--- config.mk ---
export PLATFORM = ihp-sg13g2
export DESIGN_NAME = karatsuba_dot_acc_flat
export DESIGN_NICKNAME = d
export VERILOG_FILES = /design/src/rtl/karatsuba_dot_acc_if.sv /design/src/rtl/karatsuba_dot_acc.sv /design/src/flat_wrapper.sv
export SDC_FILE = /design/constraint.sdc
export NUM_CORES = 1
export LEC_CHECK = 0
export BUFFER_PORTS_ARGS = -buffer_cell sg13g2_buf_4
export CORE_MARGIN = 20
export CORE_UTILIZATION = 49
export CTS_CLUSTER_DIAMETER = 100
export DETAILED_ROUTE_END_ITERATION = 7
export PLACE_DENSITY = 0.68
export SETUP_SLACK_MARGIN = 0.15
export SYNTH_ARGS = -nofsm -noshare
export SYNTH_HDL_FRONTEND = slang
export SYNTH_SLANG_ARGS = --single-unit
--- constraint.sdc ---
create_clock -name clk -period 1.55 [get_ports clk]
set_input_delay 0.2325 -clock clk [delete_from_list [all_inputs] [get_ports clk]]
set_output_delay 0.2325 -clock clk [all_outputs]
set_load 0.03 [all_outputs]
--- src/rtl/karatsuba_dot_acc_if.sv ---
// karatsuba_dot_acc_if: product-in / dot-product-out valid/ready bundle.
interface karatsuba_dot_acc_if #(
    parameter int PW    = 4,
    parameter int ACC_W = 12
);
    logic             in_valid;
    logic             in_ready;
    logic [PW-1:0]    prod;
    logic             out_valid;
    logic             out_ready;
    logic [ACC_W-1:0] out_sum;
    logic             out_ovf;
    modport master (output in_valid, prod, out_ready, input in_ready, out_valid, out_sum, out_ovf);
    modport slave  (input in_valid, prod, out_ready, output in_ready, out_valid, out_sum, out_ovf);
endinterface

--- src/rtl/karatsuba_dot_acc.sv ---
// karatsuba_dot_acc: saturating accumulator summing VLEN unsigned products into
// one dot-product result, with a per-vector sticky overflow flag.
module karatsuba_dot_acc #(
    parameter int PW    = 4,
    parameter int VLEN  = 8,
    parameter int ACC_W = 12,
    parameter int CW    = $clog2(VLEN)
) (
    input  logic clk,
    input  logic rst_n,
    input  logic clr,
    karatsuba_dot_acc_if.slave s
);
    typedef enum logic {ACCUM, HOLD} state_t;
    state_t           state_q, state_d;
    logic [ACC_W-1:0] acc_q, acc_d, sum_q, sum_d, sat;
    logic [CW-1:0]    cnt_q, cnt_d;
    logic             ovf_q, ovf_d, sovf_q, sovf_d;
    logic [ACC_W:0]   add;
    logic             accept, last;
    assign add    = {1'b0, acc_q} + {{(ACC_W + 1 - PW){1'b0}}, s.prod};
    assign sat    = add[ACC_W] ? '1 : add[ACC_W-1:0];
    assign accept = (state_q == ACCUM) && s.in_valid;
    assign last   = cnt_q == CW'(VLEN - 1);
    always_comb begin
        state_d = state_q;
        acc_d   = acc_q;
        cnt_d   = cnt_q;
        ovf_d   = ovf_q;
        sum_d   = sum_q;
        sovf_d  = sovf_q;
        if (clr) begin
            state_d = ACCUM;
            acc_d   = '0;
            cnt_d   = '0;
            ovf_d   = 1'b0;
        end else if (accept && last) begin
            state_d = HOLD;
            sum_d   = sat;
            sovf_d  = ovf_q | add[ACC_W];
            acc_d   = '0;
            cnt_d   = '0;
            ovf_d   = 1'b0;
        end else if (accept) begin
            acc_d = sat;
            cnt_d = cnt_q + CW'(1);
            ovf_d = ovf_q | add[ACC_W];
        end else if (state_q == HOLD && s.out_ready) begin
            state_d = ACCUM;
        end
    end
    always_ff @(posedge clk or negedge rst_n) begin
        if (!rst_n) begin
            state_q <= ACCUM;
            acc_q   <= '0;
            cnt_q   <= '0;
            ovf_q   <= 1'b0;
            sum_q   <= '0;
            sovf_q  <= 1'b0;
        end else begin
            state_q <= state_d;
            acc_q   <= acc_d;
            cnt_q   <= cnt_d;
            ovf_q   <= ovf_d;
            sum_q   <= sum_d;
            sovf_q  <= sovf_d;
        end
    end
    // Handshake outputs come straight from the state register.
    assign s.in_ready  = state_q == ACCUM;
    assign s.out_valid = state_q == HOLD;
    assign s.out_sum   = sum_q;
    assign s.out_ovf   = sovf_q;
endmodule

--- src/flat_wrapper.sv ---
// flat-port wrapper written by rule: the top's interface ports become plain ports
module karatsuba_dot_acc_flat 
#(
    parameter int PW    = 4,
    parameter int VLEN  = 8,
    parameter int ACC_W = 12,
    parameter int CW    = $clog2(VLEN)
)
  (clk, rst_n, clr, s_in_valid, s_prod, s_out_ready, s_in_ready, s_out_valid, s_out_sum, s_out_ovf);
  karatsuba_dot_acc_if #(.PW(PW), .ACC_W(ACC_W)) s_i ();
  input  logic clk;
  input  logic rst_n;
  input  logic clr;
  input wire logic [$bits(s_i.in_valid)-1:0] s_in_valid;
  input wire logic [$bits(s_i.prod)-1:0] s_prod;
  input wire logic [$bits(s_i.out_ready)-1:0] s_out_ready;
  output wire logic [$bits(s_i.in_ready)-1:0] s_in_ready;
  output wire logic [$bits(s_i.out_valid)-1:0] s_out_valid;
  output wire logic [$bits(s_i.out_sum)-1:0] s_out_sum;
  output wire logic [$bits(s_i.out_ovf)-1:0] s_out_ovf;
  assign s_i.in_valid = s_in_valid;
  assign s_i.prod = s_prod;
  assign s_i.out_ready = s_out_ready;
  assign s_in_ready = s_i.in_ready;
  assign s_out_valid = s_i.out_valid;
  assign s_out_sum = s_i.out_sum;
  assign s_out_ovf = s_i.out_ovf;
  karatsuba_dot_acc #(.PW(PW), .VLEN(VLEN), .ACC_W(ACC_W), .CW(CW)) u_core (.clk(clk), .rst_n(rst_n), .clr(clr), .s(s_i));
endmodule
# Word-level counts from Yosys, hierarchy flattened
# Cells that the tools add are included.
[totals] register_bits=30 input_bits=9 output_inout_bits=15 elab_cells=34
[classes] n_addsub=2 eq_ne=2 n_mux=14 n_bitwise=3 n_reduce_logical=7
[op_table] operator="12-bit two-way mux" count=4
[op_table] operator="12-bit by 4-bit adder with 13-bit output" count=1
[op_table] operator="3-bit two-way mux" count=3
[op_table] operator="1-bit two-way mux" count=7
[op_table] operator="3-bit nonzero test" count=2
[op_table] operator="2-bit AND reduction" count=2
[op_table] operator="3-bit by 1-bit adder with 3-bit output (second input constant)" count=1
[op_table] operator="3-bit == test (second input constant)" count=1
[op_table] operator="1-bit logical AND" count=3
[op_table] operator="3-bit inequality test (second input constant)" count=1
[op_table] operator="1-bit inverter" count=2
[op_table] operator="1-bit OR" count=1

# Longest topological paths before layout
# Gate-level depths: netlist of the first run.
[depth] word_depth=5 depth_mapped=6 depth_no_buf=5

# Least setup slack after synthesis of the first run
# OpenSTA, ideal clock, no wires.
[synth_timing] kind="in2reg" startpoint="input port s_prod[0]" endpoint="register u_core.sum_q[9], in the netlist u_core.s.out_sum[9]" setup_ns=0.122 arrival_time_ns=1.119 required_time_ns=1.428 path_slack_ns=0.309 stages=6 n_path_buf=1 cell_sequence="buf_8 nand3_1 and4_2 nor4_1 mux2_1 mux2_1"
[synth_via] elab_chain_cells=2
[synth_lines] item="start, declared" line="flat_wrapper.sv:15" text="input wire logic [$bits(s_i.prod)-1:0] s_prod;"
[synth_lines] item="12-bit by 4-bit adder with 13-bit output" line="karatsuba_dot_acc.sv:21" text="assign add = {1'b0, acc_q} + {{(ACC_W + 1 - PW){1'b0}}, s.prod};"
[synth_lines] item="12-bit two-way mux" line="karatsuba_dot_acc.sv:22" text="assign sat = add[ACC_W] ? '1 : add[ACC_W-1:0];"
[synth_lines] item="end signal, assigned" line="karatsuba_dot_acc.sv:65" text="sum_q <= sum_d;"
[synth_lines] item="end, declared" line="karatsuba_dot_acc.sv:16" text="logic [ACC_W-1:0] acc_q, acc_d, sum_q, sum_d, sat;"
# Every way passes these cells.
# A chain may end at the register's enable or synchronous reset.

# Final worst setup path of the first run
[layout_timing] startpoint="register u_core.cnt_q[0]" endpoint="register u_core.sum_q[1], in the netlist u_core.s.out_sum[1]"
[layout_via] elab_chain_cells=3
[layout_lines] item="start, declared" line="karatsuba_dot_acc.sv:17" text="logic [CW-1:0] cnt_q, cnt_d;"
[layout_lines] item="start signal, assigned" line="karatsuba_dot_acc.sv:63" text="cnt_q <= cnt_d;"
[layout_lines] item="3-bit == test" line="karatsuba_dot_acc.sv:24" text="assign last = cnt_q == CW'(VLEN - 1);"
[layout_lines] item="1-bit logical AND" line="karatsuba_dot_acc.sv:37" text="end else if (accept && last) begin"
[layout_lines] item="2-bit AND reduction (no source line)"
# Every way passes these cells.

==> results of run 1 <==
[cells by family (layout without fill, tap and decap cells)]
kind of cell / count (synthesis) / after routing
AND/OR/NAND/NOR: 77 / 77
buffers and inverters: 24 / 68
flip-flops: 30 / 30
multiplexers: 10 / 10
AO/OA/AOI/OAI: 51 / 51
XOR/XNOR: 9 / 9
[report_power, final]
| part | internal [mW] | switching (mW) |
|---|---|---|
| clock network | 0.215 | 0.183 |
| logic | 0.0610 | 0.0904 |
| registers | 1.06 | 0.0180 |
| total | 1.34 | 0.291 |
[final cells by class]
type	count	area share
multi-input cells	147	0.417
flip-flops and latches	30	0.395
repair buffers	41	0.126
clock buffers	9	0.0351
inverters	16	0.0234
clock inverters	2	0.00293
[cell usage in the layout (no fill, tap or decap)]
cell / n
nand3b_1: 2
nor4_2: 3
inv_1: 18
buf_4: 32
a21oi_1: 15
dfrbpq_1: 30
nor3_2: 1
xnor2_1: 5
or4_1: 2
nor2b_1: 2
nand2_1: 15
nand2b_1: 3
xor2_1: 4
a21o_1: 3
a22oi_1: 7
or3_1: 2
nand4_1: 4
or2_1: 6
nor2_1: 16
mux2_1: 10
and2_1: 2
and3_1: 3
and4_2: 1
buf_2: 3
buf_1: 15
nor3_1: 4
a221oi_1: 3
o21ai_1: 23
nand3_1: 11
[critical path, delay by kind of cell (launching register included)]
family          cells  cell delay, ps
buf+inv             2             330
flops               1             220
simple gates        2             510
compound gates      2             110
[sequential cells by signal, summed over array words and instances, names as in the netlist]
signal	count
u_core.acc_q	12
u_core.cnt_q	3
u_core.ovf_q	1
u_core.s.out_ovf	1
u_core.s.out_sum	12
u_core.s.out_valid	1
[per-stage QoR]
step / setup WS, ps / hold WS, ps / utilization / cells / cell area [sq um]
after detailed placement: 140 / 280 / 0.585 / 231 / 3550
after floorplan: 309 / 279 / - / 201 / 3190
final: 258 / 170 / 0.614 / 245 / 3720
after global placement: 217 / 277 / 0.585 / 231 / 3550
after global routing: 151 / 148 / 0.614 / 245 / 3720
after CTS: 170 / 160 / 0.608 / 242 / 3690
[final timing paths]
| kind | from | endpoint | depth (start not counted) |
|---|---|---|---|
| min in group asynchronous | rst_n | u_core.s.out_sum[8] | 1 |
| min | clr | u_core.cnt_q[1] | 2 |
| max | u_core.cnt_q[0] | u_core.s.out_sum[1] | 6 |
| max in group asynchronous | rst_n | u_core.s.out_sum[2] | 2 |
| max reg2reg | u_core.cnt_q[0] | u_core.s.out_sum[1] | 6 |
| min reg2reg | u_core.s.out_sum[7] | u_core.s.out_sum[7] | 2 |
[routing by layer]
layer,global-route usage,share of wire,vias up
Metal5,0,0,-
Metal2,0.152,0.52,698
Metal4,0.00199,0.042,0
Metal3,0.0938,0.44,40
Metal1,-,-,819
[what timing repair did]
item | 4_1_cts | 5_1_grt
setup buffers | 0 | 3
endpoints found under the setup margin | 0 | 10
endpoints found under the hold margin | 0 | 0
hold buffers | 0 | 0
resized for setup | 0 | 1
==> flow_summary.toml, run 1 <==
[setup_path]
critPathKind = "reg -> reg"
crit_required_ps = 1640
crit_top_cell = "o21ai_1"
critPathLaunchType = "register"
arrival_ps = 1380
slowest_delay_ps = 320
endpoint_kind = "register"
path_cells = "nand3_1, nor3_2, buf_2, buf_1, o21ai_1, o21ai_1"
cpMaxStageDelayCell = "nor3_2"
worstPathMaxFanout = 6
ff2ff_setup_slack_ps = 260

[flow_run]
maxCapViolations = 0

[floorplanning]
io_pins = 24
die_h_um = 121
fp.dieW_um = 121
nWellTaps = 0
dieArea_sq_mm = 0.0146
core_area_sq_mm = 0.00606
start_util = 0.527
rows = 20

[logic_synthesis]
synth_comb_area_leader = "simple AND/OR/NAND/NOR gates"
synth-simple-area-share = 0.228
yosysTopAreaCellShare = 0.460
synth_most_common_cell = "dfrbpq_1"
seq_area_frac_synth = 0.460
post_synth.cell_area_avg_sq_um = 15.9
synth_seq_cells = 30
syn_area_sq_mm = 0.00319
synthMuxAreaShare = 0.0568
synth_cell_type_count = 30
ys.flop_type = "dfrbpq_1"
synthCells = 201
ys_top_cells_by_area = "dfrbpq_1 (46%), o21ai_1 (6.5%), mux2_1 (5.7%)"
synth-xor-area-share = 0.0409
yosys.area.top_type = "dfrbpq_1"
synth_common_cells = "dfrbpq_1 (30), o21ai_1 (23), inv_1 (16), nor2_1 (16)"
synth_nets = 210
ys_warn_count = 1
synth_compound_area_frac = 0.157

[grt]
antenna_found_initial = 0
grt_usage = 0.0601
grt_pass1_vias = 1540
grt_start_max_net_pins = 9
grt_pass1_wl_um = 9490
grt_overflow = 0

[pwr]
ir_drop_mv = 4.11
p_per_area_mw_per_mm2 = 438
p_leak_nw = 165
power_mw = 1.63

[placement]
portBuffers = 23
gp_congestion = 0.472
dpl.hpwl_um = 4580

[cts]
cts_buffer_depth = 2
root_buffer = "buf_4"
cts_tree = "built"
clock_latency_ps = 220
clk_pin_slew_ps = 40
cts-htree-levels = 3
clkSinkCount = 30
cts_buffers = 9

[cells_and_area]
nNetsFinal = 254
antenna_cells = 0
regArea_sq_mm = 0.00147
fillers = 325
drive_gt1_frac = 0.163
synthToLayoutAreaGrowth_pct = 16.5
multi_input_area_sq_mm = 0.00155

[route]
wl_metal3_um = 2580
vias = 1557
drt_first_pass_iters = 4
post_drt_wl_per_cell_um = 24.0
postRouteAntennaNets = 0
route.layer.metal2.wl_um = 3060
vias_per_cell = 6.36
metal4_length_um = 245
drc = 0
wirelength_um = 5890
drtIter0Drc = 81

[sta]
max_freq_ghz = 0.774
maxSlewHeadroom = 0.866
max_slew.worst_pin.slew_ps = 335
min_period_ps = 1290
totalNegativeSetupSlack_ps = 0
hold_violations = 0
fin_crit_sh = 0.833
slew_viol_final = 0
rsz0062_at_grt = "false"
clock_skew_ps = 4.40
fanout_violations = 0
setup_viol = 0

[min_path]
hp-class = "in -> reg"

[run_status]
status = "finished, final reports clean"
Power figures use the tool's default switching activity.
==> inputs of run 2 (changes only) <==
--- a/config.mk
+++ b/config.mk
@@ -10,7 +10,7 @@
 export CORE_UTILIZATION = 49
 export CTS_CLUSTER_DIAMETER = 100
 export DETAILED_ROUTE_END_ITERATION = 7
-export PLACE_DENSITY = 0.68
+export PLACE_DENSITY = 0.71
 export SETUP_SLACK_MARGIN = 0.15
 export SYNTH_ARGS = -nofsm -noshare
 export SYNTH_HDL_FRONTEND = slang
==> constraint.sdc (replaced) <==
create_clock -name clk -period 1 [get_ports clk]
set_input_delay 0.15 -clock clk [delete_from_list [all_inputs] [get_ports clk]]
set_output_delay 0.15 -clock clk [all_outputs]
set_load 0.03 [all_outputs]
==> flow_summary.toml, run 2 (synthesized netlist as in run 1, its figures left out) <==
[setup_path]
endpoint_kind = "register"
slowest_delay_ps = 200
reg2reg_from = "u_core.acc_q[3]"
critPathLaunchType = "register"
cp-startpoint = "u_core.acc_q[3]"
crit_required_ps = 1100
cpMaxStageDelayCell = "dfrbpq_2"
ff2ff_setup_slack_ps = -120
path_cells = "or2_1, a21oi_2, buf_2, nor4_2, buf_4, a21oi_1, o21ai_1"
worstPathMaxFanout = 6
critPathKind = "reg -> reg"
cp-endpoint = "u_core.acc_q[0]"
r2r-end = "u_core.acc_q[0]"
arrival_ps = 1220
worst_r2r_path_depth = 7

[placement]
pre_cts_ws_ps = -187
gp_congestion = 0.477
placed_area_sq_mm = 0.00399
placedCellCount = 277
portBuffers = 23
dpl.hpwl_um = 5310

[cts]
cts_tree = "built"
clkSinkCount = 30
cts-htree-levels = 3
cts_buffer_depth = 2
clock_latency_ps = 230
clk_pin_slew_ps = 40
cts_buffers = 9
root_buffer = "buf_4"

[run_status]
violations = "setup timing"
status = "finished, violations left"

[sta]
fin_ws_ps = -121
hold_violations = 0
clock_skew_ps = 10.2
max_slew.worst_pin.slew_ps = 226
rsz0062_at_grt = "true"
max_freq_ghz = 0.892
fin_crit_sh = 1.12
maxSlewHeadroom = 0.910
setup_viol = 26
fanout_violations = 0
slew_viol_final = 0
min_period_ps = 1120

[pwr]
ir_drop_mv = 5.89
p_leak_nw = 139
power_mw = 2.69
p_per_area_mw_per_mm2 = 628

[flow_run]
maxCapViolations = 0

[floorplanning]
rows = 20
die_h_um = 121
dieArea_sq_mm = 0.0146
start_util = 0.527
fp.dieW_um = 121
core_area_sq_mm = 0.00606
nWellTaps = 0
io_pins = 24

[route]
vias = 1816
wirelength_um = 6880
drtIter0Drc = 83
drt_first_pass_iters = 4
vias_per_cell = 6.03
drc = 0
post_drt_wl_per_cell_um = 22.8
postRouteAntennaNets = 0

[cells_and_area]
final_common_cell = "buf_1"
antenna_cells = 0
synthToLayoutAreaGrowth_pct = 34.1
finish.instance_area_sq_mm = 0.00428
final-instance-count-excl-fill = 301
layout_common_cells = "buf_1 (51), buf_4 (35), o21ai_1 (23), dfrbpq_1 (23), inv_1 (18)"
nNetsFinal = 305
drive_gt1_frac = 0.249

[grt]
antenna_found_initial = 0
grt_usage = 0.0705
grt_overflow = 0
grt_pass1_wl_um = 11100
grt_start_max_net_pins = 9
grt_pass1_vias = 1800

[min_path]
hp-class = "in -> reg"
run 2: cell types whose count changed in the layout (fill, tap and decap cells not counted), sizes merged:
cell  before  now
buf       50  106
run 2: how the worst min path moves through the flow:
stage	startpoint	endpoint	cells past startpoint
floorplan	clr	u_core.cnt_q[0]	1
global placement	u_core.s.out_sum[10]	u_core.s.out_sum[10]	2
detailed placement	u_core.s.out_sum[10]	u_core.s.out_sum[10]	2
CTS	clr	u_core.cnt_q[2]	2
global route	clr	u_core.cnt_q[0]	2
finish	clr	u_core.cnt_q[2]	2
run 2: metal layers:
| layer | vias up | GRT usage | wire [um] | part of all wire |
|---|---|---|---|---|
| Metal4 | 0 | 0.00199 | 306 | 0.044 |
| Metal5 | - | 0 | 0 | 0 |
| Metal3 | 59 | 0.105 | 2990 | 0.43 |
| Metal1 | 934 | - | - | - |
| Metal2 | 823 | 0.186 | 3580 | 0.52 |
run 2: cell type report:
type / count / area, sq um
Fill cell: 294 / 1780
Timing Repair Buffer: 92 / 951
Multi-Input combinational cell: 147 / 1580
Inverter: 16 / 87.1
Sequential cell: 30 / 1480
Clock buffer: 14 / 167
Clock inverter: 2 / 10.9
run 2: critical path: cells and delay by family, from the launching register on:
family                 cells  cell delay, ps
buffers and inverters      2             270
flip-flops                 1             200
AND/OR/NAND/NOR            2             300
AO/OA/AOI/OAI              3             210
run 2: metrics by stage:
stage | TNS, ps | util | hold WS (ps)
after detailed placement | -3670 | 0.659 | 282
after global routing | -4490 | 0.707 | 66.8
after global placement | -2590 | 0.659 | 276
after CTS | -2340 | 0.702 | 79.0
after floorplan | -2140 | - | 206
final | -2450 | 0.707 | 90.9
run 2: timing repair:
item,CTS,global route
endpoints found under the setup margin,27,26
hold buffers,0,0
setup buffers,6,2
gates resized for setup,15,5
pin swaps,17,8
cloned,0,0
run 2: where the power goes:
part | switching [mW] | internal [mW]
clock network | 0.305 | 0.390
logic | 0.183 | 0.139
registers | 0.0161 | 1.65
total | 0.504 | 2.18
==> inputs of run 3 (changes only) <==
--- a/config.mk
+++ b/config.mk
@@ -6,11 +6,14 @@
 export NUM_CORES = 1
 export LEC_CHECK = 0
 export BUFFER_PORTS_ARGS = -buffer_cell sg13g2_buf_4
+export CELL_PAD_IN_SITES_DETAIL_PLACEMENT = 1
+export CELL_PAD_IN_SITES_GLOBAL_PLACEMENT = 2
 export CORE_MARGIN = 20
-export CORE_UTILIZATION = 49
+export CORE_UTILIZATION = 34
 export CTS_CLUSTER_DIAMETER = 100
 export DETAILED_ROUTE_END_ITERATION = 7
-export PLACE_DENSITY = 0.71
+export PLACE_DENSITY = 0.74
+export REMOVE_ABC_BUFFERS = 1
 export SETUP_SLACK_MARGIN = 0.15
 export SYNTH_ARGS = -nofsm -noshare
 export SYNTH_HDL_FRONTEND = slang
==> flow_summary.toml, run 3 (synthesized netlist as in run 1, its figures left out) <==
[setup_path]
slowest_delay_ps = 200
path_cells = "a22oi_1, buf_1, nand4_1, buf_2, nand4_1, buf_2, mux2_1, mux2_1"
ff2ff_setup_slack_ps = -230
cpMaxStageDelayCell = "dfrbpq_2"
r2r-end = "u_core.s.out_sum[6]"
critPathKind = "reg -> reg"
crit_required_ps = 1110
endpoint_kind = "register"
reg2reg_from = "u_core.acc_q[1]"
cp-startpoint = "u_core.acc_q[1]"
worst_r2r_path_depth = 8
arrival_ps = 1330
critPathLaunchType = "register"
cp-endpoint = "u_core.s.out_sum[6]"
worstPathMaxFanout = 3

[cells_and_area]
drive_gt1_frac = 0.323
nNetsFinal = 331
fin_util = 0.537
final_common_cell = "buf_1"
synthToLayoutAreaGrowth_pct = 47.2
fillers = 619
layout_common_cells = "buf_1 (55), buf_4 (36), o21ai_1 (23), dfrbpq_1 (23), buf_2 (22)"
antenna_cells = 0

[sta]
setup_viol = 26
fin_ws_ps = -225
maxSlewHeadroom = 0.908
min_period_ps = 1230
max_slew.worst_pin.slew_ps = 230
totalNegativeSetupSlack_ps = -3190
fanout_violations = 0
fin_crit_sh = 1.23
hold_violations = 0
clock_skew_ps = 3.41
max_freq_ghz = 0.816
slew_viol_final = 0
rsz0062_at_grt = "true"

[route]
drc = 0
wirelength_um = 8770
vias = 1949
route.layer.metal2.wl_um = 5080
vias_per_cell = 6.05
wl_metal3_um = 3470
postRouteAntennaNets = 0
drt_first_pass_iters = 4
metal4_length_um = 227
post_drt_wl_per_cell_um = 27.2
drtIter0Drc = 122

[floorplanning]
nWellTaps = 0
rows = 24
start_util = 0.365
die_h_um = 137
io_pins = 24
fp.dieW_um = 137
dieArea_sq_mm = 0.0187
core_area_sq_mm = 0.00875

[cts]
cts_hold_buf = 0
root_buffer = "buf_4"
cts-htree-levels = 3
cts_buffers = 9
cts_tree = "built"
clkSinkCount = 30
clk_pin_slew_ps = 40
clock_latency_ps = 220
cts_buffer_depth = 2

[grt]
grt_pass1_wl_um = 13200
grt_overflow = 0
grt_start_max_net_pins = 9
grt_usage = 0.0627
grt_pass1_vias = 2011
antenna_found_initial = 0

[placement]
dpl.hpwl_um = 6090
pre_cts_ws_ps = -189
gp_congestion = 0.508
portBuffers = 23

[pwr]
ir_drop_mv = 4.12
p_leak_nw = 252
p_per_area_mw_per_mm2 = 579
power_mw = 2.72

[run_status]
violations = "setup timing"
status = "finished, violations left"

[flow_run]
maxCapViolations = 0

[min_path]
hp-class = "in -> reg"
[run 3: cell types whose count changed in the layout (fill, tap and decap cells not counted), moves of 4 or more]
cell / delta
a21oi_2: +6
buf_8: +9
a21oi_1: -6
buf_1: +4
buf_2: +6
[run 3: power by group]
| part | internal, mW | total (mW) | switching (mW) |
|---|---|---|---|
| registers | 1.65 | 1.67 | 0.0182 |
| clock network | 0.334 | 0.638 | 0.303 |
| logic | 0.200 | 0.413 | 0.213 |
[run 3: stage by stage]
stage	std cells	hold slack (ps)	area (sq um)
floorplan	193	206	3100
global placement	285	284	4030
detailed placement	285	293	4030
CTS	309	75.6	4470
global route	322	72.0	4700
finish	322	93.3	4700
[run 3: layer usage]
layer / track usage / vias to the layer above / part of all wire
Metal1: - / 974 / -
Metal2: 0.172 / 945 / 0.58
Metal3: 0.0895 / 30 / 0.40
Metal4: 0 / 0 / 0.026
Metal5: 0 / - / 0
[run 3: critical path, delay by kind of cell (launching register included)]
kind            cells  cell delay, ps
buf+inv             3             330
compound gates      1             140
mux                 2             270
flops               1             200
simple gates        2             170
[run 3: what timing repair did]
item,in CTS,in global routing
gates resized for setup,40,25
hold endpoints to repair,0,0
setup endpoints to repair,29,29
setup buffers,13,13
pin swaps,38,24
[run 3: worst min path at each step]
stage | startpoint | endpoint | slack, ps | cells after the start
CTS | clr | u_core.cnt_q[0] | 80 | 2
floorplan | clr | u_core.cnt_q[0] | 210 | 1
global placement | u_core.s.out_sum[10] | u_core.s.out_sum[10] | 280 | 2
detailed placement | u_core.s.out_ovf | u_core.s.out_ovf | 290 | 2
global route | clr | u_core.cnt_q[0] | 70 | 2
finish | clr | u_core.cnt_q[0] | 90 | 2
[run 3: cell type report]
| class | instances | area (sq um) | share of cell area |
|---|---|---|---|
| clock buffer | 9 | 131 | 0.0278 |
| clock inverter | 2 | 10.9 | 0.00232 |
| inverter | 16 | 87.1 | 0.0185 |
| multi-input combinational | 147 | 1650 | 0.350 |
| sequential | 30 | 1480 | 0.315 |
| timing repair buffer | 118 | 1340 | 0.286 |
